**config.mk**
```make
export PLATFORM = asap7
export DESIGN_NAME = toggle_counter
export DESIGN_NICKNAME = d
export VERILOG_FILES = /design/src/rtl/toggle_counter_pkg.sv /design/src/rtl/toggle_counter_cell.sv /design/src/rtl/toggle_counter.sv
export SDC_FILE = /design/constraint.sdc
export NUM_CORES = 1
export LEC_CHECK = 0
export ABC_AREA = 0
export BUFFER_PORTS_ARGS = -buffer_cell BUFx2_ASAP7_75t_R
export CAP_MARGIN = 30
export CORE_MARGIN = 1
export CORE_UTILIZATION = 25
export CORNER = WC
export CTS_CLUSTER_SIZE = 40
export DETAILED_ROUTE_END_ITERATION = 10
export PLACE_DENSITY = 0.44
export SETUP_SLACK_MARGIN = 5.0
export SYNTH_ARGS = -nofsm -noshare
export SYNTH_HDL_FRONTEND = slang
export SYNTH_SLANG_ARGS = --single-unit
```
**constraint.sdc**
```tcl
# times in ps, capacitances in fF
create_clock -name clk -period 490 [get_ports clk]
set_input_delay 24.5 -clock clk [delete_from_list [all_inputs] [get_ports clk]]
set_output_delay 24.5 -clock clk [all_outputs]
set_load 2 [all_outputs]
```
**src/rtl/toggle_counter_pkg.sv**
```systemverilog
// Shared mode encoding and default width for the toggle_counter block.
package toggle_counter_pkg;

  localparam int DEFAULT_WIDTH = 8;

  localparam logic [1:0] MODE_HOLD   = 2'b00;
  localparam logic [1:0] MODE_TOGGLE = 2'b01;
  localparam logic [1:0] MODE_UP     = 2'b10;
  localparam logic [1:0] MODE_DOWN   = 2'b11;

endpackage

```
**src/rtl/toggle_counter_cell.sv**
```systemverilog
// One-bit T flip-flop with async active-low reset, load and toggle.
module toggle_cell #(
  parameter logic RESET_VAL = 1'b0
) (
  input  logic clk,
  input  logic rst_n,
  input  logic load,
  input  logic load_val,
  input  logic tgl,
  output logic q
);

  always_ff @(posedge clk or negedge rst_n) begin
    if (!rst_n)    q <= RESET_VAL;
    else if (load) q <= load_val;
    else if (tgl)  q <= ~q;
  end

endmodule

```
**src/rtl/toggle_counter.sv**
```systemverilog
// Multi-bit T flip-flop register / synchronous up-down counter with load,
// terminal-count and change flags. Define TOGGLE_COUNTER_SAT_EN to saturate.
module toggle_counter
  import toggle_counter_pkg::*;
#(
  parameter int                 WIDTH     = DEFAULT_WIDTH,
  parameter logic [WIDTH-1:0]   RESET_VAL = {WIDTH{1'b0}}
) (
  input  logic             clk,
  input  logic             rst_n,
  input  logic             en,
  input  logic [1:0]       mode,
  input  logic [WIDTH-1:0] t,
  input  logic             load,
  input  logic [WIDTH-1:0] load_val,
  output logic [WIDTH-1:0] q,
  output logic             tc,
  output logic             changed
);

  logic [WIDTH-1:0] up_t;
  logic [WIDTH-1:0] dn_t;
  logic [WIDTH-1:0] tgl;
  logic             counting;
  logic             at_bound;
  logic             tc_d;
  logic             changed_d;

  // Ripple AND chains: bit i toggles when all lower bits are 1 (up) or 0 (down).
  assign up_t[0] = 1'b1;
  assign dn_t[0] = 1'b1;
  genvar i;
  generate
    for (i = 1; i < WIDTH; i++) begin : g_terms
      assign up_t[i] = up_t[i-1] & q[i-1];
      assign dn_t[i] = dn_t[i-1] & ~q[i-1];
    end
  endgenerate

  assign counting = en && ((mode == MODE_UP) || (mode == MODE_DOWN));
  assign at_bound = ((mode == MODE_UP) && (&q)) || ((mode == MODE_DOWN) && !(|q));

  always_comb begin
    tgl = '0;
    if (!load && en) begin
      case (mode)
        MODE_TOGGLE: tgl = t;
        MODE_UP:     tgl = up_t;
        MODE_DOWN:   tgl = dn_t;
        default:     tgl = '0;
      endcase
`ifdef TOGGLE_COUNTER_SAT_EN
      // Stalled at the boundary: hold q but keep reporting tc.
      if (counting && at_bound) tgl = '0;
`endif
    end
  end

  assign tc_d      = !load && counting && at_bound;
  assign changed_d = load ? (load_val != q) : (|tgl);

  generate
    for (i = 0; i < WIDTH; i++) begin : g_cell
      toggle_cell #(
        .RESET_VAL (RESET_VAL[i])
      ) u_cell (
        .clk      (clk),
        .rst_n    (rst_n),
        .load     (load),
        .load_val (load_val[i]),
        .tgl      (tgl[i]),
        .q        (q[i])
      );
    end
  endgenerate

  always_ff @(posedge clk or negedge rst_n) begin
    if (!rst_n) begin
      tc      <= 1'b0;
      changed <= 1'b0;
    end else begin
      tc      <= tc_d;
      changed <= changed_d;
    end
  end

endmodule

```
==> flow_summary.toml, run 1 <==
[finish]
diodes = 0
nets = 184
drive_above_1_share_pct = 43.8
syn_to_final_growth_pct = 20.7
layout_common_cells = "BUFx2 (38), INVx1 (14), AND3x1 (11)"
layout_commonest_cell = "BUFx2"
stdcell_area_um2 = 19.4
fillers = 311

[worst_hold_path]
min_path_type = "in2async"

[floorplan]
io_pins = 32
die_x_um = 10.0
core_area_um2 = 62.6
die_area_um2 = 100
rows = 29
initial_core_util_pct = 25.7
die_h_um = 10.0

[worst_setup_path]
crit_path_top_delay_cell = "DFFASRHQNx1"
regToRegStartpoint = "g_cell[0].u_cell.q"
crit_type = "reg2reg"
crit_chain = "AND5x2 > AND5x2 > AOI211x1 > OAI22x1 > AO21x2"
cp.required_ps = 519
r2r_cells = 5
arrival_ps = 452
critPathBufInv = 0
worst_setup_path_start_kind = "flip-flop"
endpoint_kind = "flip-flop"
crit_family = "simple AND/OR/NAND/NOR gates"
path_common_cell = "AND5x2"
r2r_end = "g_cell[7].u_cell.q"
reg2reg_slack_ps = 67
cp_max_fo = 8
max_stage_delay_ps = 141

[global_routing]
grt_use_total_pct = 4.49
grt_pass1_vias = 1191
grt_max_degree = 15
grt_pass1_wl_um = 567
grt_overflow = 0

[drt]
drtPass1Iterations = 2
wl_per_cell_um = 1.63
via_per_inst = 5.47
highest_layer = "M5"
wl_m2_um = 155
drt_iter0_markers = 19
ant_nets = 0
wl_um = 355
drc = 0
m4_length_um = 24
dr_wl_m3_um = 157
vias = 1193

[sta]
rsz0062_at_grt = "no"
finalSetupViolations = 0
min_period_over_period_pct = 86.4
finalCriticalPeriod_ps = 423
finClkSkew_ps = 4.96
max_slew.worst_pin.slew_ps = 130
maxSlewViolCount = 0
setup_ws_ps = 66.7
relSlewSlack_pct = 59.3
finalHoldViolations = 0
whs_ps = 8.96
fmax_ghz = 2.36
finalSetupTns_ps = 0

[synth]
synth_top_area_share_pct = 23.6
synth.area.top_cells = "DFFASRHQNx1 (24%), XNOR2x2 (8.0%), AND3x1 (6.0%)"
syn_avg_cell_area_um2 = 0.124
synth_area_um2 = 16.1
yosysTopAreaCell = "DFFASRHQNx1"
ys_warn_count = 1
yosysSeqAreaShare_pct = 23.6
ys_seq_elements = 10
synth_cells = 130
synth.distinct_cells = 32

[placed_design]
io_buffers = 31
gp_congestion = 0.508
dp_hpwl_um = 289
post_dp_cell_area_um2 = 19.1
pre_cts_ws_ps = 74.0

[cts]
insertion_delay_ps = 58
root_buffer = "BUFx2"
cts-buffers-inserted = 3
cts_tree = "built"
path_clk_slew_ps = 33
cts_setup_buffers = 0
cts-hold-fix-buffers = 2
clockBufferDepth = 2
htreeDepth = 1
cts_resized = 0
cts.sink_count = 10

[power_and_ir_drop]
p_leak_nw = 179
p_per_area_nw_per_um2 = 3320
max-vdd-ir-drop_mv = 0.516
power_w = 0.0000644

[run_status]
status = "finished, final reports clean"

[run]
maxCapViolCount = 0
[layout make-up]
type / instances / area (um^2) / area share, %
Multi-Input combinational cell: 88 / 10.1 / 52.1
Sequential cell: 10 / 3.79 / 19.5
Timing Repair Buffer: 35 / 2.55 / 13.1
Tap cell: 58 / 1.69 / 8.71
Inverter: 14 / 0.612 / 3.15
Tie cell: 10 / 0.437 / 2.25
Clock buffer: 3 / 0.219 / 1.13
[sequential cells by signal, summed over array words and instances (netlist names)]
| signal | count |
|---|---|
| g_cell.u_cell.q | 8 |
| changed | 1 |
| tc | 1 |
[cells in the mapped netlist (all sizes together)]
cell,count
AO32,1
INV,14
BUF,17
OAI22,1
AND2,8
DFFASRHQN,10
OR5,2
OA211,2
OR4,5
OAI21,2
AND4,2
OA31,2
AOI211,1
OA21,6
OR3,3
XNOR2,13
AO21,11
NOR3,1
AND5,3
NAND2,8
NOR2,4
AND3,12
AOI21,1
TIEHI,1
[worst min-delay path, delay by kind of cell]
kind | cells | cell delay, ps
buffers and inverters | 3 | 89
[metal layers]
metal / vias up / global-route usage, %
M4: 17 / 1.51
M3: 63 / 8.27
M1: 481 / -
M7: - / 0
M6: 0 / 0
M2: 632 / 10.3
M5: 0 / 1.91
[report_power, final]
group	switching, W	leakage (nW)	internal (W)	total (W)
clock	0.00000651	2.83	0.00000491	0.0000114
sequential	0.00000492	23.9	0.0000183	0.0000233
combinational	0.0000132	153	0.0000164	0.0000298
total	0.0000247	179	0.0000396	0.0000644
[metrics by stage]
stage / utilization [%] / instances
2_1_floorplan: - / 139
3_3_place_gp: 30.5 / 213
3_5_place_dp: 30.5 / 213
4_1_cts: 31.0 / 218
5_1_grt: 31.0 / 218
6_report: 31.0 / 218
[cells by family (layout without fill, tap and decap cells)]
| group | Yosys count | after routing | share of synthesized area [%] |
|---|---|---|---|
| flops | 10 | 10 | 23.6 |
| other cells | 1 | 10 | 0.272 |
| buf+inv | 31 | 52 | 13.3 |
| compound gates | 27 | 27 | 19.0 |
| simple gates | 48 | 48 | 30.4 |
| xor+xnor | 13 | 13 | 13.4 |
[worst max-delay path by stage]
stage	startpoint	end	slack (ps)	cells after the start
2_1_floorplan	g_cell[0].u_cell.q	g_cell[5].u_cell.q	106	7
3_3_place_gp	g_cell[0].u_cell.q	g_cell[7].u_cell.q	80	5
3_5_place_dp	g_cell[0].u_cell.q	g_cell[7].u_cell.q	74	5
4_1_cts	g_cell[0].u_cell.q	g_cell[7].u_cell.q	67	5
5_1_grt	g_cell[0].u_cell.q	g_cell[7].u_cell.q	57	5
6_report	g_cell[0].u_cell.q	g_cell[7].u_cell.q	67	5
No activity file was read; power rests on OpenSTA's default activity.
==> inputs of run 2 (changes only) <==
--- a/config.mk
+++ b/config.mk
@@ -13,8 +13,10 @@
 export CORNER = WC
 export CTS_CLUSTER_SIZE = 40
 export DETAILED_ROUTE_END_ITERATION = 10
-export PLACE_DENSITY = 0.44
+export PLACE_DENSITY = 0.45
 export SETUP_SLACK_MARGIN = 5.0
 export SYNTH_ARGS = -nofsm -noshare
 export SYNTH_HDL_FRONTEND = slang
+export SYNTH_HIERARCHICAL = 1
+export SYNTH_MINIMUM_KEEP_SIZE = 0
 export SYNTH_SLANG_ARGS = --single-unit
==> run 2 against run 1 <==
  * Synthesized area is 13% lower
  * Clock skew is 1.6 ps lower
  * Non-clock buffer count is 9 higher
  * Critical path type unchanged
  * Worst hold slack worse by 1.5 ps
==> flow_summary.toml, run 2 <==
[finish]
syn_to_final_growth_pct = 35.9
top_register = "g_cell.u_cell/q"
multi_input_area_um2 = 8.94
layout_commonest_cell = "BUFx2"
drive_above_1_share_pct = 52.4
fin_cells = 218
fillers = 312
diodes = 0
largest_registers = "g_cell.u_cell/q x8, changed x1, tc x1"
largest_reg_flops = 8
layout_common_cells = "BUFx2 (47), INVx1 (17), XOR2x2 (14)"
seqCellArea_um2 = 3.79
final_util_pct = 35.2
nets = 187

[cts]
cts-buffers-inserted = 3
htreeDepth = 1
cts_tree = "built"
insertion_delay_ps = 59
root_buffer = "BUFx2"
cts.sink_count = 10
clockBufferDepth = 2
path_clk_slew_ps = 34
cts_resized = 0

[power_and_ir_drop]
p_leak_nw = 189
p_per_area_nw_per_um2 = 3340
power_w = 0.0000640
max-vdd-ir-drop_mv = 0.573

[worst_setup_path]
max_stage_delay_ps = 103
crit_chain = "INVx1 > AND2x4 > AND5x2 > AND3x1 > AND2x2 > OA21x2 > XOR2x2 > OAI21x1"
crit_type = "reg2reg"
crit_path_top_delay_cell = "DFFASRHQNx1"
cp.required_ps = 517
arrival_ps = 472
cp_max_fo = 3
crit_family = "simple AND/OR/NAND/NOR gates"
r2r_cells = 8
worst_setup_path_start_kind = "flip-flop"
crit_cells = 8
critPathBufInv = 1
endpoint_kind = "flip-flop"

[global_routing]
grt_pass1_vias = 1162
grt_use_total_pct = 4.72
grt_max_degree = 18
grt_overflow = 0
grt_pass1_wl_um = 528

[floorplan]
rows = 27
core_area_um2 = 54.3
die_x_um = 9.51
die_area_um2 = 90.3
initial_core_util_pct = 25.9
die_h_um = 9.51
io_pins = 32

[sta]
rsz0062_at_grt = "no"
relSlewSlack_pct = 53.4
finalCriticalPeriod_ps = 445
fmax_ghz = 2.25
max_slew.worst_pin.slew_ps = 149
finalHoldViolations = 0
finalSetupViolations = 0
maxSlewViolCount = 0
min_period_over_period_pct = 90.8
finalSetupTns_ps = 0
finClkSkew_ps = 3.32
whs_ps = 7.43

[run_status]
status = "finished, final reports clean"

[synth]
synth.most_common_cell = "INVx1"
yosysTopAreaCell = "DFFASRHQNx1"
async_flop_share_pct = 100
synth_area_um2 = 14.1
ys.flop_type = "DFFASRHQNx1"
synth.distinct_cells = 24
synth.area.top_cells = "DFFASRHQNx1 (27%), XOR2x2 (16%), OAI21x1 (7.5%)"
ys_warn_count = 40
yosysSeqAreaShare_pct = 26.9
ys_seq_elements = 10
synth_top_area_share_pct = 26.9
syn_avg_cell_area_um2 = 0.120
synth_common_cells = "INVx1 (17), XOR2x2 (14), AND2x2 (10), DFFASRHQNx1 (10)"
synth_cells = 117

[placed_design]
placed_cells = 204
gp_congestion = 0.489
io_buffers = 31
dp_hpwl_um = 276

[drt]
via_per_inst = 5.38
drc = 0
wl_per_cell_um = 1.52
vias = 1172
drtPass1Iterations = 2
drt_iter0_markers = 13
wl_um = 332
ant_nets = 0

[worst_hold_path]
min_path_type = "in2async"

[run]
maxCapViolCount = 0
-- run 2: per-stage QoR --
step | area, um^2 | setup slack [ps]
finish | 19.1 | 45.2
global route | 19.1 | 32.7
CTS | 19.1 | 42.5
detailed placement | 18.0 | 46.7
global placement | 18.0 | 50.0
floorplan | 14.1 | 38.7
-- run 2: routing by layer --
metal	wire length [um]	global-route usage (%)	up-vias	part of all wire, %
M1	-	-	465	-
M2	131	9.54	627	39
M3	153	9.29	55	46
M4	24	1.52	25	7.2
M5	23	2.78	0	6.9
M6	0	0	0	0
M7	0	0	-	0
-- run 2: kinds of logic after synthesis --
| kind of cell | Yosys count | synth area share [%] |
|---|---|---|
| AOI/OAI and AO/OA | 25 | 20.2 |
| xor gates and xnor gates | 15 | 17.1 |
| buffers and inverters | 20 | 6.83 |
| DFF | 10 | 26.9 |
| other | 9 | 2.80 |
| and+or+nand+nor | 38 | 26.2 |
-- run 2: worst paths after layout --
check                                   start                  to  slack (ps)
min in group clk                  load_val[6]  g_cell[6].u_cell/q          23
max in group asynchronous               rst_n  g_cell[1].u_cell/q         457
min reg2reg                g_cell[5].u_cell/q  g_cell[5].u_cell/q         113
min                                     rst_n  g_cell[4].u_cell/q           7
max                        g_cell[2].u_cell/q  g_cell[7].u_cell/q          45
max reg2reg                g_cell[2].u_cell/q  g_cell[7].u_cell/q          45
-- run 2: area by class of cell --
cell class,count,share of cell area (%)
Multi-Input combinational cell,78,46.7
Sequential cell,10,19.8
Timing Repair Buffer,44,16.8
Tap cell,54,8.23
Inverter,18,4.19
Tie cell,10,2.28
Clock buffer,4,2.06
-- run 2: report_power, final --
part	total [W]	leakage [nW]	switching (W)	internal [W]
clock network	0.0000176	6.13	0.00000734	0.0000102
logic	0.0000282	159	0.0000135	0.0000145
registers	0.0000182	23.6	0.00000121	0.0000170
total	0.0000640	189	0.0000221	0.0000417
-- run 2: what timing repair did --
item,4_1_cts,5_1_grt
hold buffers,9,1
setup buffers,0,0
hold endpoints to repair,17,1
-- run 2: tightest hold or removal path: stages --
cell and delay, ps:
BUFx2 19, BUFx2 23, BUFx2 49
==> inputs of run 3 (changes only) <==
--- a/config.mk
+++ b/config.mk
@@ -13,8 +13,10 @@
 export CORNER = WC
 export CTS_CLUSTER_SIZE = 40
 export DETAILED_ROUTE_END_ITERATION = 10
+export MAX_ROUTING_LAYER = M5
 export PLACE_DENSITY = 0.45
 export SETUP_SLACK_MARGIN = 5.0
+export SKIP_LAST_GASP = 1
 export SYNTH_ARGS = -nofsm -noshare
 export SYNTH_HDL_FRONTEND = slang
 export SYNTH_HIERARCHICAL = 1
==> run 3 against run 2 <==
  * Largest cell class unchanged
  * Sequential cell count is the same
  * Sequential share of layout area is the same
  * Fmax shrank 0.77%
  * Total power shrank 0.30%
  * Combinational power is essentially flat
==> flow_summary.toml, run 3 (synthesis gave the netlist of run 2 again) <==
[worst_setup_path]
arrival_ps = 474
cp_max_fo = 6
endpoint_kind = "flip-flop"
crit_type = "reg2reg"
worst_setup_path_start_kind = "flip-flop"
cp.required_ps = 516

[cts]
htreeDepth = 1
root_buffer = "BUFx2"
cts-buffers-inserted = 3
insertion_delay_ps = 59
cts_setup_buffers = 0
cts.sink_count = 10
cts-hold-fix-buffers = 9
cts_tree = "built"
cts_resized = 0
path_clk_slew_ps = 33
clockBufferDepth = 2

[sta]
max_slew.worst_pin.slew_ps = 145
finalSetupTns_ps = 0
finalCriticalPeriod_ps = 448
finClkSkew_ps = 3.56
finalHoldViolations = 0
fmax_ghz = 2.23
whs_ps = 9.23
setup_ws_ps = 41.8
finalSetupViolations = 0
maxSlewViolCount = 0
rsz0062_at_grt = "no"
min_period_over_period_pct = 91.5
relSlewSlack_pct = 54.8

[finish]
top_register = "g_cell.u_cell/q"
fillers = 290
largest_reg_flops = 8
nets = 187
layout_common_cells = "BUFx2 (47), INVx1 (17), XOR2x2 (14)"
largest_registers = "g_cell.u_cell/q x8, changed x1, tc x1"
stdcell_area_um2 = 19.1
syn_to_final_growth_pct = 35.9
layout_commonest_cell = "BUFx2"
drive_above_1_share_pct = 52.4
diodes = 0

[floorplan]
rows = 27
io_pins = 32
core_area_um2 = 54.3
die_area_um2 = 90.3
die_x_um = 9.51
die_h_um = 9.51
initial_core_util_pct = 25.9

[drt]
vias = 1138
drtPass1Iterations = 2
drc = 0
wl_um = 329
ant_nets = 0
via_per_inst = 5.22
wl_per_cell_um = 1.51
drt_iter0_markers = 18

[run_status]
status = "finished, final reports clean"

[global_routing]
grtUsagem2_pct = 10.3
grt_use_total_pct = 6.17
grt_max_degree = 18
use_m3_pct = 9.22
grt_pass1_vias = 1182
grt_busiest_layer = "M2"
use_m4_pct = 1.01
grt_pass1_wl_um = 532
grt_overflow = 0

[power_and_ir_drop]
p_per_area_nw_per_um2 = 3330
max-vdd-ir-drop_mv = 0.617
p_leak_nw = 189
power_w = 0.0000638

[placed_design]
pre_cts_ws_ps = 46.6
gp_congestion = 0.530
dp_hpwl_um = 275
io_buffers = 31
post_dp_cell_area_um2 = 18.0

[run]
maxCapViolCount = 0

[worst_hold_path]
min_path_type = "in2async"
-- run 3: cell counts in the layout (fill, tap and decap cells not counted) --
Identical to the previous run, type by type.
-- run 3: worst paths after layout --
check / slack, ps / end / startpoint / cells after the start
worst max-delay path: 42 / g_cell[7].u_cell/q / g_cell[0].u_cell/q / 8
worst min-delay path: 9 / g_cell[5].u_cell/q / rst_n / 3
worst max register to register: 42 / g_cell[7].u_cell/q / g_cell[0].u_cell/q / 8
worst min register to register: 113 / g_cell[1].u_cell/q / g_cell[1].u_cell/q / 2
max in group asynchronous: 455 / g_cell[1].u_cell/q / rst_n / 3
min in group clk: 23 / g_cell[6].u_cell/q / load_val[6] / 4
-- run 3: cell type report --
type | instances | area (um^2) | share of cell area (%)
clock buffer | 4 | 0.394 | 2.06
inverter | 18 | 0.802 | 4.19
multi-input combinational | 78 | 8.94 | 46.7
sequential | 10 | 3.79 | 19.8
tap | 54 | 1.57 | 8.23
tie | 10 | 0.437 | 2.28
timing repair buffer | 44 | 3.21 | 16.8
-- run 3: report_power, final --
part           internal, W  switching, W  leakage [nW]
clock network    0.0000102    0.00000717          6.13
logic            0.0000145     0.0000135           159
registers        0.0000170    0.00000121          23.6
total            0.0000417     0.0000219           189
-- run 3: worst max-delay path, stage by stage (launching register included) --
cell and delay [ps]:
DFFASRHQNx1 101, INVx1 50, NOR2x1 35, AND3x1 42, AND2x2 38, AO32x1 47
OA21x2 41, XOR2x2 42, OAI21x1 18
-- run 3: stage by stage --
stage | utilization (%) | instances
6_report | 35.2 | 218
5_1_grt | 35.2 | 218
4_1_cts | 35.1 | 217
3_5_place_dp | 33.2 | 204
3_3_place_gp | 33.2 | 204
2_1_floorplan | - | 118
-- run 3: per-layer routing --
layer | wire length, um | part of all wire (%) | vias up
M1 | - | - | 465
M2 | 134 | 41 | 592
M3 | 153 | 47 | 59
M4 | 20 | 6.1 | 22
M5 | 21 | 6.4 | 0
M6 | 0 | 0 | 0
M7 | 0 | 0 | -
